[config.mk]
export PLATFORM = asap7
export DESIGN_NAME = reg_write_queue
export DESIGN_NICKNAME = d
export VERILOG_FILES = /design/src/rtl/reg_write_pkg.sv /design/src/rtl/reg_write_fifo.sv /design/src/rtl/reg_write_queue.sv
export SDC_FILE = /design/constraint.sdc
export NUM_CORES = 1
export LEC_CHECK = 0
export ABC_CLOCK_PERIOD_IN_PS = 300
export BUFFER_PORTS_ARGS = -buffer_cell BUFx4_ASAP7_75t_R
export CAP_MARGIN = 30
export CORE_UTILIZATION = 50
export CORNER = BC
export DETAILED_ROUTE_END_ITERATION = 12
export HOLD_SLACK_MARGIN = 6.0
export PLACE_DENSITY = 0.81
export SYNTH_ARGS = -nofsm -noshare
export SYNTH_HDL_FRONTEND = slang
export SYNTH_SLANG_ARGS = --single-unit
[constraint.sdc]
# times in ps, capacitances in fF
create_clock -name Clk -period 300 [get_ports Clk]
set_input_delay 15 -clock Clk [delete_from_list [all_inputs] [get_ports Clk]]
set_output_delay 15 -clock Clk [all_outputs]
set_load 3 [all_outputs]
[src/rtl/reg_write_pkg.sv]
// Shared types and helpers for the register-write queue: the entry layout and
// the set of registers whose writes are silently dropped.
package reg_write_pkg;

    localparam logic [4:0] REG_ZERO = 5'd0;
    localparam logic [4:0] REG_K0   = 5'd26;
    localparam logic [4:0] REG_K1   = 5'd27;

    typedef struct packed {
        logic [4:0]  addr;
        logic [31:0] data;
    } wq_entry_t;

    // $zero is hard-wired and $k0/$k1 belong to the kernel, so writes to them never reach the file
    function automatic logic is_protected(input logic [4:0] addr);
        return (addr == REG_ZERO) || (addr == REG_K0) || (addr == REG_K1);
    endfunction

endpackage

[src/rtl/reg_write_fifo.sv]
// Circular buffer with two enqueue ports (port 0 is the older entry), one
// dequeue port and a youngest-match search over the occupied entries.
module reg_write_fifo
    import reg_write_pkg::*;
#(
    parameter int DEPTH = 4
) (
    input  logic                         clk_i,
    input  logic                         reset_i,
    input  logic                         enq0_i,
    input  wq_entry_t                    enq0_entry_i,
    input  logic                         enq1_i,
    input  wq_entry_t                    enq1_entry_i,
    input  logic                         deq_i,
    output wq_entry_t                    head_o,
    output logic [$clog2(DEPTH+1)-1:0]   count_o,
    input  logic [4:0]                   lookup_addr_i,
    output logic                         lookup_hit_o,
    output logic [31:0]                  lookup_data_o
);

    localparam int CW = $clog2(DEPTH + 1);
    localparam int PW = $clog2(DEPTH);

    wq_entry_t         mem_q [DEPTH];
    logic [PW-1:0]     head_q, head_d;
    logic [PW-1:0]     tail_q, tail_d;
    logic [PW-1:0]     tail1;
    logic [CW-1:0]     count_q, count_d;

    // The second producer lands just behind the first one when both push together
    always_comb begin
        tail1   = tail_q + PW'(enq0_i);
        tail_d  = tail_q + PW'(enq0_i) + PW'(enq1_i);
        head_d  = head_q + PW'(deq_i);
        count_d = count_q + CW'(enq0_i) + CW'(enq1_i) - CW'(deq_i);
    end

    always_ff @(posedge clk_i) begin
        if (reset_i) begin
            head_q  <= '0;
            tail_q  <= '0;
            count_q <= '0;
        end else begin
            head_q  <= head_d;
            tail_q  <= tail_d;
            count_q <= count_d;
        end
    end

    always_ff @(posedge clk_i) begin
        if (!reset_i) begin
            if (enq0_i) mem_q[tail_q] <= enq0_entry_i;
            if (enq1_i) mem_q[tail1]  <= enq1_entry_i;
        end
    end

    // Walk oldest to youngest so a later match overrides an earlier one
    always_comb begin
        logic [PW-1:0] idx;
        idx           = '0;
        lookup_hit_o  = 1'b0;
        lookup_data_o = '0;
        for (int i = 0; i < DEPTH; i++) begin
            idx = head_q + PW'(i);
            if ((CW'(i) < count_q) && (mem_q[idx].addr == lookup_addr_i)) begin
                lookup_hit_o  = 1'b1;
                lookup_data_o = mem_q[idx].data;
            end
        end
    end

    assign head_o  = mem_q[head_q];
    assign count_o = count_q;

endmodule

[src/rtl/reg_write_queue.sv]
// Merges pipeline and mult/div register writes into one ordered stream that
// drives the register file's single write port, with forwarding of queued data.
module reg_write_queue
    import reg_write_pkg::*;
#(
    parameter int DEPTH = 4
) (
    input  logic                         Clk,
    input  logic                         Reset,
    input  logic                         PipeValid,
    input  logic [4:0]                   PipeAddr,
    input  logic [31:0]                  PipeData,
    output logic                         PipeReady,
    input  logic                         MdValid,
    input  logic [4:0]                   MdAddr,
    input  logic [31:0]                  MdData,
    output logic                         MdReady,
    output logic                         RegWrite,
    output logic [4:0]                   WAddr,
    output logic [31:0]                  WData,
    input  logic [4:0]                   LookupReg,
    output logic                         LookupHit,
    output logic [31:0]                  LookupData,
    output logic [$clog2(DEPTH+1)-1:0]   Count
);

    localparam int CW = $clog2(DEPTH + 1);
    localparam logic [CW:0] DEPTH_W = (CW + 1)'(DEPTH);

    logic        pipeEnq;
    logic        mdEnq;
    wq_entry_t   headEntry;
    logic        fifoHit;
    logic [31:0] fifoData;

    // Readiness looks at the pre-drain occupancy; the pop only helps next cycle
    assign PipeReady = ({1'b0, Count} < DEPTH_W);
    assign pipeEnq   = PipeValid & PipeReady & ~is_protected(PipeAddr);
    assign MdReady   = (({1'b0, Count} + (CW + 1)'(pipeEnq)) < DEPTH_W);
    assign mdEnq     = MdValid & MdReady & ~is_protected(MdAddr);

    reg_write_fifo #(.DEPTH(DEPTH)) u_fifo (
        .clk_i         (Clk),
        .reset_i       (Reset),
        .enq0_i        (pipeEnq),
        .enq0_entry_i  ('{addr: PipeAddr, data: PipeData}),
        .enq1_i        (mdEnq),
        .enq1_entry_i  ('{addr: MdAddr, data: MdData}),
        .deq_i         (RegWrite),
        .head_o        (headEntry),
        .count_o       (Count),
        .lookup_addr_i (LookupReg),
        .lookup_hit_o  (fifoHit),
        .lookup_data_o (fifoData)
    );

    // A reset cycle discards the queue, so the head must not be written on that edge
    assign RegWrite   = (Count != '0) & ~Reset;
    assign WAddr      = RegWrite ? headEntry.addr : 5'd0;
    assign WData      = RegWrite ? headEntry.data : 32'd0;
    assign LookupHit  = fifoHit & ~is_protected(LookupReg);
    assign LookupData = LookupHit ? fifoData : 32'd0;

endmodule
# Word level (Yosys, flattened, before mapping)
# Memories as Yosys holds them, arrays and structs flattened. A register that Yosys moved wholly into a read port is not among the register bits.
# Index checks and enable logic that the tools add are counted.
dict set report totals {
  mem_bits_rw 148
  inputBits 83
  output_inout_bits 76
  mem_count 1
  elab_cells 72
  ff_bits 7
}
dict set report op_classes {
  n_reduce_logical 14
  eq_ne 10
  muxes 18
  bitwise_logic 10
  order_cmp 6
  n_addsub 10
}
# memory words word_bits rd rd_clocked_by_memory_dff write_ports line_no
set mem_list {}
lappend mem_list {u_fifo.mem_q 4 37 4 1 2 reg_write_fifo.sv:25} ;# wq_entry_t mem_q [DEPTH];
# op n
set ops {}
lappend ops {{32-bit two-way mux} 6}
lappend ops {{5-bit == test (second input constant)} 6}
lappend ops {{5-bit == test} 4}
lappend ops {{5-bit logical NOT} 3}
lappend ops {{1-bit two-way mux} 10}
lappend ops {{2-bit by 1-bit adder with 2-bit output} 3}
lappend ops {{3-bit by 1-bit adder with 3-bit output} 2}
lappend ops {{1-bit bitwise AND} 6}
lappend ops {{1-bit logical OR} 6}
lappend ops {{1-bit by 3-bit less-than comparator with 1-bit output (first input constant)} 2}
lappend ops {{2-bit by 3-bit less-than comparator with 1-bit output (first input constant)} 2}
lappend ops {{5-bit two-way mux} 1}
lappend ops {{2-bit adder (second input constant)} 2}
lappend ops {{3-bit by 1-bit adder with 4-bit output} 1}
lappend ops {{1-bit logical AND} 4}
lappend ops {{4-bit by 3-bit less-than comparator with 1-bit output (second input constant)} 1}
lappend ops {{1-bit NOT} 4}
lappend ops {{3-bit less-than comparator (second input constant)} 1}
lappend ops {{3-bit nonzero test} 1}
lappend ops {{3-bit by 1-bit subtractor with 3-bit output} 1}
lappend ops {{2-bit by 1-bit adder with 2-bit output (second input constant)} 1}
lappend ops {{2-bit two-way mux} 1}

# Depth between registers and ports, before layout
# Gate-level depths: netlist (run 1).
dict set report depth {
  depth_word 12
  depth_mapped 13
  mapped_depth_nobuf 10
}

# By module
# A second synthesis (run 1) with hierarchy kept.
dict set report unflattened {
  cells_unflattened 1530
  hier_area_um2 184.889
}
# module seq_area_each_um2 cells_per_inst area_per_inst_um2 instances
set by_module_without_submodules {}
lappend by_module_without_submodules {reg_write_fifo 45.198 1428 175.091 1}
lappend by_module_without_submodules {reg_write_queue 0.000 102 9.798 1}

# Worst setup path after synthesis (run 1)
# Ideal clock, no wire load.
dict set report synth_path {
  kind {register to register}
  start {register u_fifo.count_q[2] (netlist: u_fifo.count_o[2])}
  end {memory u_fifo.mem_q[3][3] in the netlist's numbering}
  t_arrival_ps 281.2
  stages_incl_launch_ff 11
  setup_slack_ps 3.7
  setup_time_ps 15.1
  t_required_ps 284.9
  period_less_slack_ps 296.3
  path_buffers 4
  cell_sequence {DFFHQNx1 -> NAND3x2 -> OA211x2 -> BUFx2 -> BUFx2 -> FAx1 -> OR3x1 -> BUFx2 -> BUFx2 -> NAND2x1 -> OA21x2}
}
# element line_no
set synth_rtl {}
lappend synth_rtl {{from (decl)} reg_write_fifo.sv:29} ;# logic [CW-1:0] count_q, count_d;
lappend synth_rtl {{from (signal assigned)} reg_write_fifo.sv:47} ;# count_q <= count_d;
lappend synth_rtl {{to (decl)} reg_write_fifo.sv:25}

# Worst setup path after layout (run 1)
dict set report layout_path {
  start {register u_fifo.head_q[0]}
  end {output LookupData[7]}
}
dict set report layout_via {
  elab_chain_cells 9
  word_cells_on_any_way 18
  cone_classes {add/sub (3); eq/ne (3); mux (7); bitwise (1); reduce/logical (3); memory (1)}
}
# element line_no
set layout_lines {}
lappend layout_lines {{from (decl)} reg_write_fifo.sv:26} ;# logic [PW-1:0] head_q, head_d;
lappend layout_lines {{from (signal assigned)} reg_write_fifo.sv:41} ;# head_q <= '0;
lappend layout_lines {{from (signal assigned)} reg_write_fifo.sv:45} ;# head_q <= head_d;
lappend layout_lines {{2-bit by 1-bit adder with 2-bit output} reg_write_fifo.sv:65} ;# idx = head_q + PW'(i);
lappend layout_lines {{memory 4 x 37 bit (*)} --}
lappend layout_lines {{5-bit == test} reg_write_fifo.sv:66} ;# if ((CW'(i) < count_q) && (mem_q[idx].addr == lookup_addr_i)) begin
lappend layout_lines {{1-bit logical AND} reg_write_fifo.sv:66}
lappend layout_lines {{1-bit two-way mux (3 in series)} reg_write_fifo.sv:66}
lappend layout_lines {{1-bit bitwise AND} reg_write_queue.sv:61} ;# assign LookupHit = fifoHit & ~is_protected(LookupReg);
lappend layout_lines {{32-bit two-way mux (*)} reg_write_queue.sv:62} ;# assign LookupData = LookupHit ? fifoData : 32'd0;
lappend layout_lines {{to (decl)} reg_write_queue.sv:23} ;# output logic [31:0] LookupData,
# Every way passes the cells marked *; elsewhere a longest branch is shown, timed or not.

==> Flow_metrics.wiki, run 1 <==
{| class="wikitable"
! Metric !! Value
|-
| Worst-margin pin slew || approximately 140 ps
|-
| Post-CTS clock slew at the launch and capture registers of the worst setup and hold paths || ~16 ps
|-
| Type of the worst setup path || flop to output port
|-
| Worst R2R End || u_fifo.mem_q[2][14]$_DFFE_PP_
|-
| Share of power burned in combinational logic || 0.672
|-
| Switching part of the total || 0.4001
|-
| WHS Path Cells || 5
|-
| Standby leakage power || between 150 and 200 nW
|-
| Fill cell instance count of the final layout || 1915
|-
| Startpoint Class || flop
|-
| Number of top-level design ports || between 150 and 200
|-
| Drt via density || about 8.0
|-
| Number of H-tree levels || 4
|-
| Insertion delay of the later-clocked pin in the worst-skew pair || between 60 and 70 ps
|-
| Worst max-slew margin expressed relative to the limit || 0.5670
|-
| Result of the run || finished with violations
|-
| Total number of yosys warnings || 1
|-
| Half-perimeter wire length after placement || 3646 um
|-
| Floorplan die area || between 400 and 500 um^2
|-
| Setup WS pre-CTS || -12.92 ps
|-
| Remaining routing DRC violations || 0
|-
| Layout overhead on the synthesized area || 23.41%
|-
| Worst VDD drop || between 10 and 15 mV
|-
| Hold path startpoint || MdData[30]
|-
| Cell Rows || between 70 and 80
|-
| Area fraction of the dominant cell type after synthesis || 0.2369
|-
| Maximum number of pins on one net before global-route repair || a little over 80
|-
| Count of state elements after synthesis || around 160
|-
| Final TNS setup || -3477 ps
|-
| Final max-slew violation count || 0
|-
| Synthesized Nets || about 1800
|-
| First-pass GRT wire length || 8122 um
|-
| RD Place Congestion || just over 0.6
|-
| Chip Height || approximately 22 um
|-
| Critical path arrival || about 370 ps
|-
| Number of cells on the worst reg-to-reg path || 10
|-
| Number of sinks on the clock net || between 150 and 200
|-
| Clock power frac || 0.100
|-
| N_diodes || 0
|-
| Area of the core || around 380 um^2
|-
| Maxcap violations || 0
|-
| Sequential share of power || 0.228
|-
| Setup ws final || -81.99 ps
|-
| Worst hold-check path type || input port to flop
|-
| Via Count || between 15000 and 20000
|-
| Element type at the critical path end || output port
|-
| Data required time at the worst endpoint || 285 ps
|-
| Count of buffers from port buffering || between 150 and 200
|-
| Clock period minus worst slack || approximately 380 ps
|-
| Switching pwr || approximately 3.1 mW
|-
| Total CTS buffers || 17
|-
| Fraction of synthesis flops using an asynchronous set or reset pin || 0
|-
| Final hold viol count || 0
|-
| Width of the chip || between 20 and 25 um
|-
| Multi-input gate area || between 100 and 150 um^2
|-
| Post-synth top flop || DFFHQNx1
|-
| DRT iter0 DRCs || 465
|-
| Final period util || 1.273
|-
| Internal power component || about 4.7 mW
|-
| Fraction of layout instances using a drive strength above 1 || 0.5038
|-
| Drt total wl || around 5400 um
|-
| Number of standard cells after synthesis || approximately 1700
|-
| Worst hold margin || 8.054 ps
|-
| Initial core utilization || 0.5034
|-
| Total Nets Final || 2175
|-
| Sequential area share after synthesis || 0.2369
|-
| Post-detailed-route count of antenna-violating nets || 0
|-
| Power density relative to cell area || between 30000 and 40000 nW/um^2
|-
| Biggest fanout along the worst timing path || 80
|-
| Avg Cell Area, Syn || between 0.1 and 0.15 um^2
|-
| Violated checks || negative setup slack
|-
| Reg area || 45.26 um^2
|-
| Library cell with the largest summed area after synthesis || DFFHQNx1
|-
| Router iterations before antenna repair || 4
|-
| Number of global-route vias before repair || ~16000
|-
| Hold worst-path end || u_fifo.mem_q[2][30]$_DFFE_PP_
|-
| Average wire per standard cell || between 2 and 2.5 um
|-
| Startpoint of the worst register-to-register path || u_fifo.count_o[2]$_SDFF_PP0_
|-
| Global-route total usage across every layer || 0.1373
|-
| Total of endpoints with negative setup slack in the final report || 64
|-
| Clock tree root driver cell || BUFx4
|-
| Largest cells by area after synthesis || DFFHQNx1, AO21x1, OA21x2
|-
| Mapped cell area || between 150 and 200 um^2
|-
| Reg-to-reg slack, setup || approximately 12 ps
|-
| Overflow left after global routing || 0
|-
| Clock Tree Buf Depth || 2
|-
| Highest Clock Rate || around 2.6 GHz
|-
| TritonCTS clock tree || built
|-
| RSZ-0062 raised after global routing || true
|-
| Final clock skew || slightly above 6 ps
|-
| Overall Power || 7.810 mW
|-
| Number of distinct library cells after synthesis || 36
|}
## cell usage after synthesis (6+ instances only)
cell type / count
AO32x1: 33
OR2x2: 41
OA21x2: 209
XNOR2x2: 17
AND2x2: 75
AO21x1: 280
OA211x2: 157
OR4x1: 37
NAND2x1: 191
BUFx6f: 8
BUFx2: 154
INVx1: 136
DFFHQNx1: 155
AO22x1: 66
OAI21x1: 6
AND3x1: 49
OR3x1: 7
NOR2x1: 70
## power groups by stage
| stage | registers (mW) | clock network (mW) | logic [mW] |
|---|---|---|---|
| global route | 1.80 | 0.804 | 5.42 |
| global placement | 1.79 | 0 | 4.83 |
| finish | 1.78 | 0.781 | 5.25 |
| detailed placement | 1.79 | 0 | 4.89 |
| floorplan | 1.76 | 0 | 4.14 |
| CTS | 1.77 | 0.777 | 5.11 |
## registers in the layout, summed over array words and instances, names as in the netlist
name	count
u_fifo.head_q	2
u_fifo.mem_q	148
u_fifo.tail_q	2
u_fifo.count_o	3
## worst max-delay path by stage
stage | startpoint | to | slack (ps)
2_1_floorplan | u_fifo.count_o[2]$_SDFF_PP0_ | u_fifo.mem_q[3][3]$_DFFE_PP_ | 4
3_3_place_gp | u_fifo.head_q[0]$_SDFF_PP0_ | LookupData[13] | -9
3_5_place_dp | u_fifo.head_q[0]$_SDFF_PP0_ | LookupData[12] | -13
4_1_cts | u_fifo.head_q[0]$_SDFF_PP0_ | LookupData[12] | -80
5_1_grt | u_fifo.head_q[0]$_SDFF_PP0_ | LookupData[13] | -92
6_report | u_fifo.head_q[0]$_SDFF_PP0_ | LookupData[7] | -82
## worst max-delay path, cell delays in order, from the launching register on
cell and delay, ps:
DFFHQNx3 56, BUFx4f 23, BUFx12f 19, BUFx24 27
NAND2x1 13, OA211x2 29, AO21x1 18, OR4x1 26
OA21x2 13, OA211x2 25, BUFx4 21
## per-layer routing
layer  wire length (um)  track usage
M2                 1715       0.3106
M5                  137      0.02507
M3                 2680       0.2908
M6                    1            0
M4                  855      0.03567
M7                    4     0.002203
## what timing repair did
action,4_1_cts,5_1_grt
setup endpoints to repair,65,65
hold endpoints to repair,155,13
pin swaps,0,5
hold buffers,226,19
setup buffers,0,2
cloned,0,1
resized for setup,13,29
## cells by family after synthesis
family	synth area share
and+or+nand+nor	0.2320
adders and majority gates	0.004586
xor gates and xnor gates	0.01597
buffers and inverters	0.09905
AOI/OAI and AO/OA	0.4114
DFF	0.2369
## per-stage QoR
step,cells,util,cell area (um^2)
2_1_floorplan,1727,-,190.8
3_3_place_gp,1966,0.5538,209.9
3_5_place_dp,1966,0.5538,209.9
4_1_cts,2224,0.6132,232.4
5_1_grt,2246,0.6212,235.4
6_report,2246,0.6212,235.4
## placed cells by master, fill, tap and decap left out, types with 3 or more instances in the layout
| cell type | instances |
|---|---|
| AO21x1 | 280 |
| BUFx2 | 246 |
| OA21x2 | 209 |
| NAND2x1 | 190 |
| BUFx4 | 159 |
| OA211x2 | 157 |
| DFFHQNx1 | 153 |
| INVx1 | 134 |
| NOR2x1 | 70 |
| AO22x1 | 66 |
| BUFx3 | 62 |
| AND2x2 | 61 |
| AND3x1 | 49 |
| OR2x2 | 41 |
| OR4x1 | 37 |
| BUFx6f | 36 |
| AO32x1 | 33 |
| XNOR2x2 | 17 |
| BUFx10 | 16 |
| AND2x4 | 15 |
| OAI21x1 | 6 |
| OR3x1 | 6 |
| BUFx4f | 6 |
| BUFx12f | 5 |
| NAND3x1 | 4 |
| AOI211x1 | 4 |
| NOR3x1 | 4 |
| INVx5 | 4 |
| FAx1 | 3 |
## area by class of cell
cell class,count,share of cell area
repair buffers,510,0.1986
clock inverters,9,0.004707
flip-flops and latches,155,0.1922
well taps,144,0.01784
inverters,137,0.02576
clock buffers,23,0.01895
multi-input cells,1268,0.5419
Power figures use the tool's default switching activity.
==> run 2, diff against run 1 <==
--- a/config.mk
+++ b/config.mk
@@ -10,6 +10,7 @@
 export CAP_MARGIN = 30
 export CORE_UTILIZATION = 50
 export CORNER = BC
+export CTS_CLUSTER_SIZE = 10
 export DETAILED_ROUTE_END_ITERATION = 12
 export HOLD_SLACK_MARGIN = 6.0
 export PLACE_DENSITY = 0.81
==> constraint.sdc (replaced) <==
# times in ps, capacitances in fF
create_clock -name Clk -period 300 [get_ports Clk]
set_input_delay 90 -clock Clk [delete_from_list [all_inputs] [get_ports Clk]]
set_output_delay 90 -clock Clk [all_outputs]
set_load 3 [all_outputs]
==> run 2 against run 1 <==
Compared with the run above:
- the flow still finishes with violations (negative setup slack)
- flip-flop and latch count is the same
- first-iteration DRC count shrank 12%
- critical endpoint is now LookupData[5]
- register-to-register slack gained 24 ps
- total power grew 6.5%
- highest routed layer is now M6
==> Flow_metrics.wiki, run 2 (synthesis results as in run 1) <==
{| class="wikitable"
! Metric !! Value
|-
| Result of the run || finished with violations (unchanged)
|-
| Violated checks || negative setup slack (unchanged)
|-
| Clock tree root driver cell || BUFx4 (unchanged)
|-
| Setup ws final || -151.2 ps (was -81.99 ps)
|-
| Type of the worst setup path || flop to output port (unchanged)
|-
| Final clock skew || 4.070 ps (was 6.052 ps)
|-
| Number of top-level design ports || 159 (unchanged)
|-
| Maximum number of pins on one net before global-route repair || 64 (was 81)
|-
| Data required time at the worst endpoint || 210 ps (was 285 ps)
|-
| Width of the chip || 21.53 um (unchanged)
|-
| Final core utilization || 0.6204 (was 0.6212)
|-
| Cell Rows || 72 (unchanged)
|-
| Initial core utilization || 0.5034 (unchanged)
|-
| Drt total wl || 5352 um (was 5395 um)
|-
| Count of buffers from port buffering || 158 (unchanged)
|-
| Post-placement cell count || 2060 (was 1966)
|-
| Total CTS buffers || 17 (unchanged)
|-
| Dominant cell type by count on the critical path || BUFx6f (was OA211x2)
|-
| Layout overhead on the synthesized area || 23.24% (was 23.41%)
|-
| Cell class contributing the biggest share of worst-path delay || compound AO/OA/AOI/OAI gates (was buffers and inverters)
|-
| Element type at the critical path end || output port (unchanged)
|-
| Total Nets Final || 2032 (was 2175)
|-
| Worst hold margin || 42.77 ps (was 8.054 ps)
|-
| Worst hold-check path type || input port to flop (unchanged)
|-
| Number of sinks on the clock net || 155 (unchanged)
|-
| Register bank with the most flops || u_fifo.mem_q (unchanged)
|-
| Number of H-tree levels || 4 (unchanged)
|-
| Half-perimeter wire length after placement || 3859 um (was 3646 um)
|-
| Commonest cells after routing, fill and taps aside || AO21x1, OA21x2, NAND2x1, OA211x2, DFFHQNx1 (was AO21x1, BUFx2, OA21x2, NAND2x1, BUFx4)
|-
| Total of hold buffers inserted after clock tree synthesis || 0 (was 226)
|-
| Most frequent standard cell in the layout excluding fill and tap cells || AO21x1 (unchanged)
|-
| Fill cell instance count of the final layout || 1852 (was 1915)
|-
| Average wire per standard cell || 2.545 um (was 2.402 um)
|-
| Crit path buffers/inverters || 3 (was 4)
|-
| Non-Filler Instances || 2103 (was 2246)
|-
| Final max-slew violation count || 0 (unchanged)
|-
| Via Count || 17310 (was 17910)
|-
| Power density relative to cell area || 35370 nW/um^2 (was 33170 nW/um^2)
|-
| Standby leakage power || 176.6 nW (was 165.5 nW)
|-
| Area of the core || 379.0 um^2 (unchanged)
|-
| Biggest fanout along the worst timing path || 19 (was 80)
|-
| RSZ-0062 raised after global routing || true (unchanged)
|-
| Insertion delay of the later-clocked pin in the worst-skew pair || 64 ps (was 66 ps)
|-
| First-pass GRT wire length || 8024 um (was 8122 um)
|-
| Reg-to-reg slack, setup || 36 ps (was 12 ps)
|-
| Startpoint Class || flop (unchanged)
|-
| Critical Path, Cell by Cell || BUFx12f, NAND2x1, OA21x2, AO21x1, XNOR2x2, AND5x2, OR2x6, OA31x2, BUFx6f, OA211x2, BUFx6f (was BUFx4f, BUFx12f, BUFx24, NAND2x1, OA211x2, AO21x1, OR4x1, OA21x2, OA211x2, BUFx4)
|-
| Floorplan die area || 463.6 um^2 (unchanged)
|-
| Fraction of layout instances using a drive strength above 1 || 0.4890 (was 0.5038)
|-
| TritonCTS clock tree || built (unchanged)
|-
| Final period util || 1.504 (was 1.273)
|-
| Overflow left after global routing || 0 (unchanged)
|-
| Worst VDD drop || 10.21 mV (was 11.70 mV)
|-
| Clock period minus worst slack || 451.2 ps (was 382.0 ps)
|-
| Worst-margin pin slew || 110.8 ps (was 138.6 ps)
|-
| Number of global-route vias before repair || 15620 (was 16250)
|-
| Final hold viol count || 0 (unchanged)
|-
| RD Place Congestion || 0.5882 (was 0.6038)
|-
| Worst max-slew margin expressed relative to the limit || 0.6537 (was 0.5670)
|-
| Highest Clock Rate || 2.216 GHz (was 2.618 GHz)
|-
| Maxcap violations || 0 (unchanged)
|-
| Slowest cell on crit path || DFFHQNx3 (unchanged)
|-
| Remaining routing DRC violations || 0 (unchanged)
|-
| Critical path arrival || 361 ps (was 367 ps)
|-
| Post-detailed-route count of antenna-violating nets || 0 (unchanged)
|-
| Router iterations before antenna repair || 4 (unchanged)
|-
| Drt via density || 8.229 (was 7.976)
|-
| Slowest stage delay, CP || 60 ps (was 56 ps)
|-
| Total of endpoints with negative setup slack in the final report || 70 (was 64)
|-
| Largest register FFs || 148 (unchanged)
|-
| N_diodes || 0 (unchanged)
|-
| Chip Height || 21.53 um (unchanged)
|-
| DRT iter0 DRCs || 410 (was 465)
|-
| Post-CTS clock slew at the launch and capture registers of the worst setup and hold paths || 14 ps (was 16 ps)
|-
| Clock Tree Buf Depth || 2 (unchanged)
|-
| Global-route total usage across every layer || 0.1358 (was 0.1373)
|}
## run 2: final timing paths
path                                              startpoint                            end  cells after the start
worst min-delay path                                   Reset    u_fifo.tail_q[0]$_SDFF_PP0_                      2
worst max register to register  u_fifo.count_o[2]$_SDFF_PP0_  u_fifo.mem_q[3][11]$_DFFE_PP_                      9
worst min register to register  u_fifo.mem_q[3][0]$_DFFE_PP_   u_fifo.mem_q[3][0]$_DFFE_PP_                      2
worst max-delay path             u_fifo.head_q[0]$_SDFF_PP0_                  LookupData[5]                     11
## run 2: stage by stage
stage | total power [mW] | setup TNS [ps] | setup slack [ps] | area (um^2)
2_1_floorplan | 6.008 | -4373 | -66.99 | 194.9
3_3_place_gp | 6.948 | -7469 | -87.90 | 221.2
3_5_place_dp | 7.030 | -7687 | -88.97 | 221.2
4_1_cts | 8.125 | -7770 | -150.0 | 232.2
5_1_grt | 8.523 | -8524 | -157.7 | 235.1
6_report | 8.315 | -8194 | -151.2 | 235.1
## run 2: what timing repair did
item,CTS,global route
resized for setup,118,59
endpoints found under the setup margin,73,72
pin swaps,3,8
cloned,2,2
setup buffers,5,4
## run 2: final cells by class
| type | instances | area [um^2] | share of cell area |
|---|---|---|---|
| Clock inverter | 2 | 0.1750 | 0.0007442 |
| Clock buffer | 30 | 6.940 | 0.02952 |
| Sequential cell | 155 | 45.26 | 0.1925 |
| Inverter | 137 | 6.197 | 0.02636 |
| Multi-Input combinational cell | 1268 | 130.7 | 0.5558 |
| Timing Repair Buffer | 367 | 41.66 | 0.1772 |
| Tap cell | 144 | 4.199 | 0.01786 |
## run 2: where the power goes
group | switching (mW) | leakage [nW] | internal, mW
clock | 0.328 | 6.89 | 0.664
combinational | 2.53 | 146 | 2.98
sequential | 0.341 | 23.9 | 1.47
## run 2: routing by layer
layer / share of wire / GRT usage / wire length, um / vias up
M3: 0.50 / 0.2908 / 2698 / 1355
M7: 0 / 0 / 0 / -
M6: 0.00093 / 0 / 5 / 0
M5: 0.028 / 0.02665 / 152 / 4
M2: 0.32 / 0.2975 / 1696 / 9230
M4: 0.15 / 0.04184 / 799 / 193
M1: - / - / - / 6524
==> run 3, diff against run 2 <==
--- a/config.mk
+++ b/config.mk
@@ -8,12 +8,13 @@
 export ABC_CLOCK_PERIOD_IN_PS = 300
 export BUFFER_PORTS_ARGS = -buffer_cell BUFx4_ASAP7_75t_R
 export CAP_MARGIN = 30
-export CORE_UTILIZATION = 50
+export CORE_UTILIZATION = 55
 export CORNER = BC
 export CTS_CLUSTER_SIZE = 10
 export DETAILED_ROUTE_END_ITERATION = 12
 export HOLD_SLACK_MARGIN = 6.0
-export PLACE_DENSITY = 0.81
+export PLACE_DENSITY = 0.87
+export SLEW_MARGIN = 40
 export SYNTH_ARGS = -nofsm -noshare
 export SYNTH_HDL_FRONTEND = slang
 export SYNTH_SLANG_ARGS = --single-unit
==> run 3 against run 2 <==
Compared with the run above:
- the run still ends with negative setup slack unresolved
- clock skew rose by 0.51 ps
- total power rose by 9.6%
- via count increased by 11%
- sequential share of layout area decreased by 1.1 points
- design area is 6.2% higher
- sequential power about the same
- worst setup slack worse by 9.6 ps
- utilization up 11 points
- non-clock buffer count is 63 higher
- register-to-register slack worse by 13 ps
- die area is 8.3% lower
- clock power down 1%
- critical endpoint is now LookupData[4]
==> Flow_metrics.wiki, run 3 (synthesis results as in run 1) <==
{| class="wikitable"
! Metric !! Value
|-
| Result of the run || finished with violations (unchanged)
|-
| Violated checks || negative setup slack (unchanged)
|-
| Via Count || 19230 (was 17310)
|-
| CP Capture Point || LookupData[4] (was LookupData[5])
|-
| Drt via density || 8.911 (was 8.229)
|-
| Initial core utilization || 0.5593 (was 0.5034)
|-
| Number of cells on the worst reg-to-reg path || 13 (was 9)
|-
| Power density relative to cell area || 36500 nW/um^2 (was 35370 nW/um^2)
|-
| Data required time at the worst endpoint || 210 ps (about the same)
|-
| Number of sinks on the clock net || 155 (unchanged)
|-
| RSZ-0062 raised after global routing || true (unchanged)
|-
| Worst hold-check path type || input port to flop (unchanged)
|-
| Startpoint Class || flop (unchanged)
|-
| Reg area || 45.26 um^2 (unchanged)
|-
| Highest Clock Rate || 2.170 GHz (was 2.216 GHz)
|-
| Largest register FFs || 148 (unchanged)
|-
| M4 Routed Length || 1065 um (was 799 um)
|-
| Post-placement cell count || 2035 (was 2060)
|-
| Half-perimeter wire length after placement || 3714 um (was 3859 um)
|-
| Count of buffers from port buffering || 158 (unchanged)
|-
| Worst-margin pin slew || 145.8 ps (was 110.8 ps)
|-
| Number of global-route vias before repair || 17100 (was 15620)
|-
| Post-CTS clock slew at the launch and capture registers of the worst setup and hold paths || 14 ps (about the same)
|-
| Final clock skew || 4.576 ps (was 4.070 ps)
|-
| Overflow left after global routing || 0 (unchanged)
|-
| Biggest fanout along the worst timing path || 9 (was 19)
|-
| Number of top-level design ports || 159 (unchanged)
|-
| Average wire per standard cell || 2.948 um (was 2.545 um)
|-
| Maxcap violations || 0 (unchanged)
|-
| Layout overhead on the synthesized area || 30.85% (was 23.24%)
|-
| Reg-to-reg slack, setup || 23 ps (was 36 ps)
|-
| Remaining routing DRC violations || 0 (unchanged)
|-
| Worst max-slew margin expressed relative to the limit || 0.5443 (was 0.6537)
|-
| Commonest cells after routing, fill and taps aside || AO21x1, OA21x2, NAND2x1, OA211x2, DFFHQNx1 (unchanged)
|-
| Global-route total usage across every layer || 0.1666 (was 0.1358)
|-
| Most frequent standard cell in the layout excluding fill and tap cells || AO21x1 (unchanged)
|-
| Type of the worst setup path || flop to output port (unchanged)
|-
| Final hold viol count || 0 (unchanged)
|-
| Element type at the critical path end || output port (unchanged)
|-
| Final period util || 1.536 (was 1.504)
|-
| Fill cell instance count of the final layout || 1295 (was 1852)
|-
| Total of hold buffers inserted after clock tree synthesis || 0 (unchanged)
|-
| Final core utilization || 0.7319 (was 0.6204)
|-
| Multi-input gate area || 131.6 um^2 (was 130.7 um^2)
|-
| Register bank with the most flops || u_fifo.mem_q (unchanged)
|-
| First-pass GRT wire length || 9030 um (was 8024 um)
|-
| M3 Routed Length || 3199 um (was 2698 um)
|-
| Area of the core || 341.1 um^2 (was 379.0 um^2)
|-
| DRT iter0 DRCs || 514 (was 410)
|-
| Standby leakage power || 201.1 nW (was 176.6 nW)
|-
| Setup ws final || -160.9 ps (was -151.2 ps)
|-
| Insertion delay of the later-clocked pin in the worst-skew pair || 65 ps (was 64 ps)
|-
| Cell Rows || 68 (was 72)
|-
| Chip Height || 20.62 um (was 21.53 um)
|-
| Worst VDD drop || 12.01 mV (was 10.21 mV)
|-
| Total Nets Final || 2095 (was 2032)
|-
| Total of endpoints with negative setup slack in the final report || 71 (was 70)
|-
| Total CTS buffers || 17 (unchanged)
|-
| Number of H-tree levels || 4 (unchanged)
|-
| Clock period minus worst slack || 460.9 ps (was 451.2 ps)
|-
| Critical path arrival || 371 ps (was 361 ps)
|-
| Critical Path Source || u_fifo.head_q[0]$_SDFF_PP0_ (unchanged)
|-
| Routed M2 length || 1679 um (was 1696 um)
|-
| RD Place Congestion || 0.5940 (was 0.5882)
|-
| Final max-slew violation count || 0 (unchanged)
|-
| Maximum number of pins on one net before global-route repair || 69 (was 64)
|-
| Non-Filler Instances || 2158 (was 2103)
|-
| Clock Tree Buf Depth || 2 (unchanged)
|-
| Worst R2R End || u_fifo.count_o[2]$_SDFF_PP0_ (was u_fifo.mem_q[3][11]$_DFFE_PP_)
|-
| Post-detailed-route count of antenna-violating nets || 0 (unchanged)
|-
| Fraction of layout instances using a drive strength above 1 || 0.5049 (was 0.4890)
|-
| TritonCTS clock tree || built (unchanged)
|-
| N_diodes || 0 (unchanged)
|-
| Drt total wl || 6362 um (was 5352 um)
|-
| Floorplan die area || 425.3 um^2 (was 463.6 um^2)
|-
| Router iterations before antenna repair || 4 (unchanged)
|-
| Clock tree root driver cell || BUFx4 (unchanged)
|-
| Width of the chip || 20.62 um (was 21.53 um)
|-
| Startpoint of the worst register-to-register path || u_fifo.count_o[2]$_SDFF_PP0_ (unchanged)
|}
[run 3: changes by cell type in the layout (fill, tap and decap cells not counted), sizes merged]
cell  before  now
BUF      397  460
[run 3: worst max-delay path: stages, from the launching register on]
cell and delay [ps]:
DFFHQNx3 60, BUFx6f 22, BUFx6f 15, NAND2x2 7, OA211x2 24, OA21x2 19
BUFx3 13, NOR2x1 7, OR4x1 27, BUFx6f 17, OR4x1 28, OA21x2 15
OA211x2 28, BUFx6f 14
[run 3: how the worst min path moves through the flow]
stage / from / to / slack, ps / depth (start not counted)
after CTS: Reset / u_fifo.tail_q[0]$_SDFF_PP0_ / 42 / 2
after global routing: Reset / u_fifo.tail_q[0]$_SDFF_PP0_ / 41 / 2
after detailed placement: u_fifo.mem_q[3][1]$_DFFE_PP_ / u_fifo.mem_q[3][1]$_DFFE_PP_ / 48 / 2
after global placement: u_fifo.mem_q[3][1]$_DFFE_PP_ / u_fifo.mem_q[3][1]$_DFFE_PP_ / 48 / 2
after floorplan: u_fifo.mem_q[3][0]$_DFFE_PP_ / u_fifo.mem_q[3][0]$_DFFE_PP_ / 46 / 2
final: Reset / u_fifo.tail_q[0]$_SDFF_PP0_ / 42 / 2
[run 3: per-layer routing]
metal,global-route usage,share of wire,up-vias
M7,0.001843,0.0025,-
M6,0.0001470,0.00079,8
M5,0.06640,0.062,19
M4,0.04883,0.17,418
M3,0.3570,0.50,2213
M2,0.3352,0.26,9922
M1,-,-,6650
[run 3: area by class of cell]
class | count | share of cell area
well taps | 136 | 0.01589
clock buffers | 30 | 0.02739
multi-input cells | 1268 | 0.5273
clock inverters | 2 | 0.0007009
repair buffers | 430 | 0.2226
inverters | 137 | 0.02482
flip-flops and latches | 155 | 0.1813
[run 3: repair_timing]
action / CTS / global route
resized for setup: 314 / 85
setup buffers: 56 / 27
gates cloned: 31 / 5
pin swaps: 15 / 7
hold endpoints to repair: 0 / 0
setup endpoints to repair: 73 / 73
[run 3: power by group]
part | switching (mW) | internal, mW | total [mW]
Sequential | 0.367 | 1.47 | 1.83
Clock | 0.334 | 0.647 | 0.981
Combinational | 2.84 | 3.45 | 6.30
[run 3: through the flow]
step	power [mW]	area [um^2]	setup WS, ps	TNS, ps	hold slack [ps]
after detailed placement	6.944	219.1	-89.33	-8462	47.95
after global routing	9.246	249.6	-167.5	-9295	40.97
after global placement	6.856	219.1	-87.23	-8081	47.63
after CTS	8.708	246.3	-152.2	-8128	42.03
after floorplan	6.008	194.9	-66.99	-4373	46.24
final	9.111	249.6	-160.9	-8875	42.47
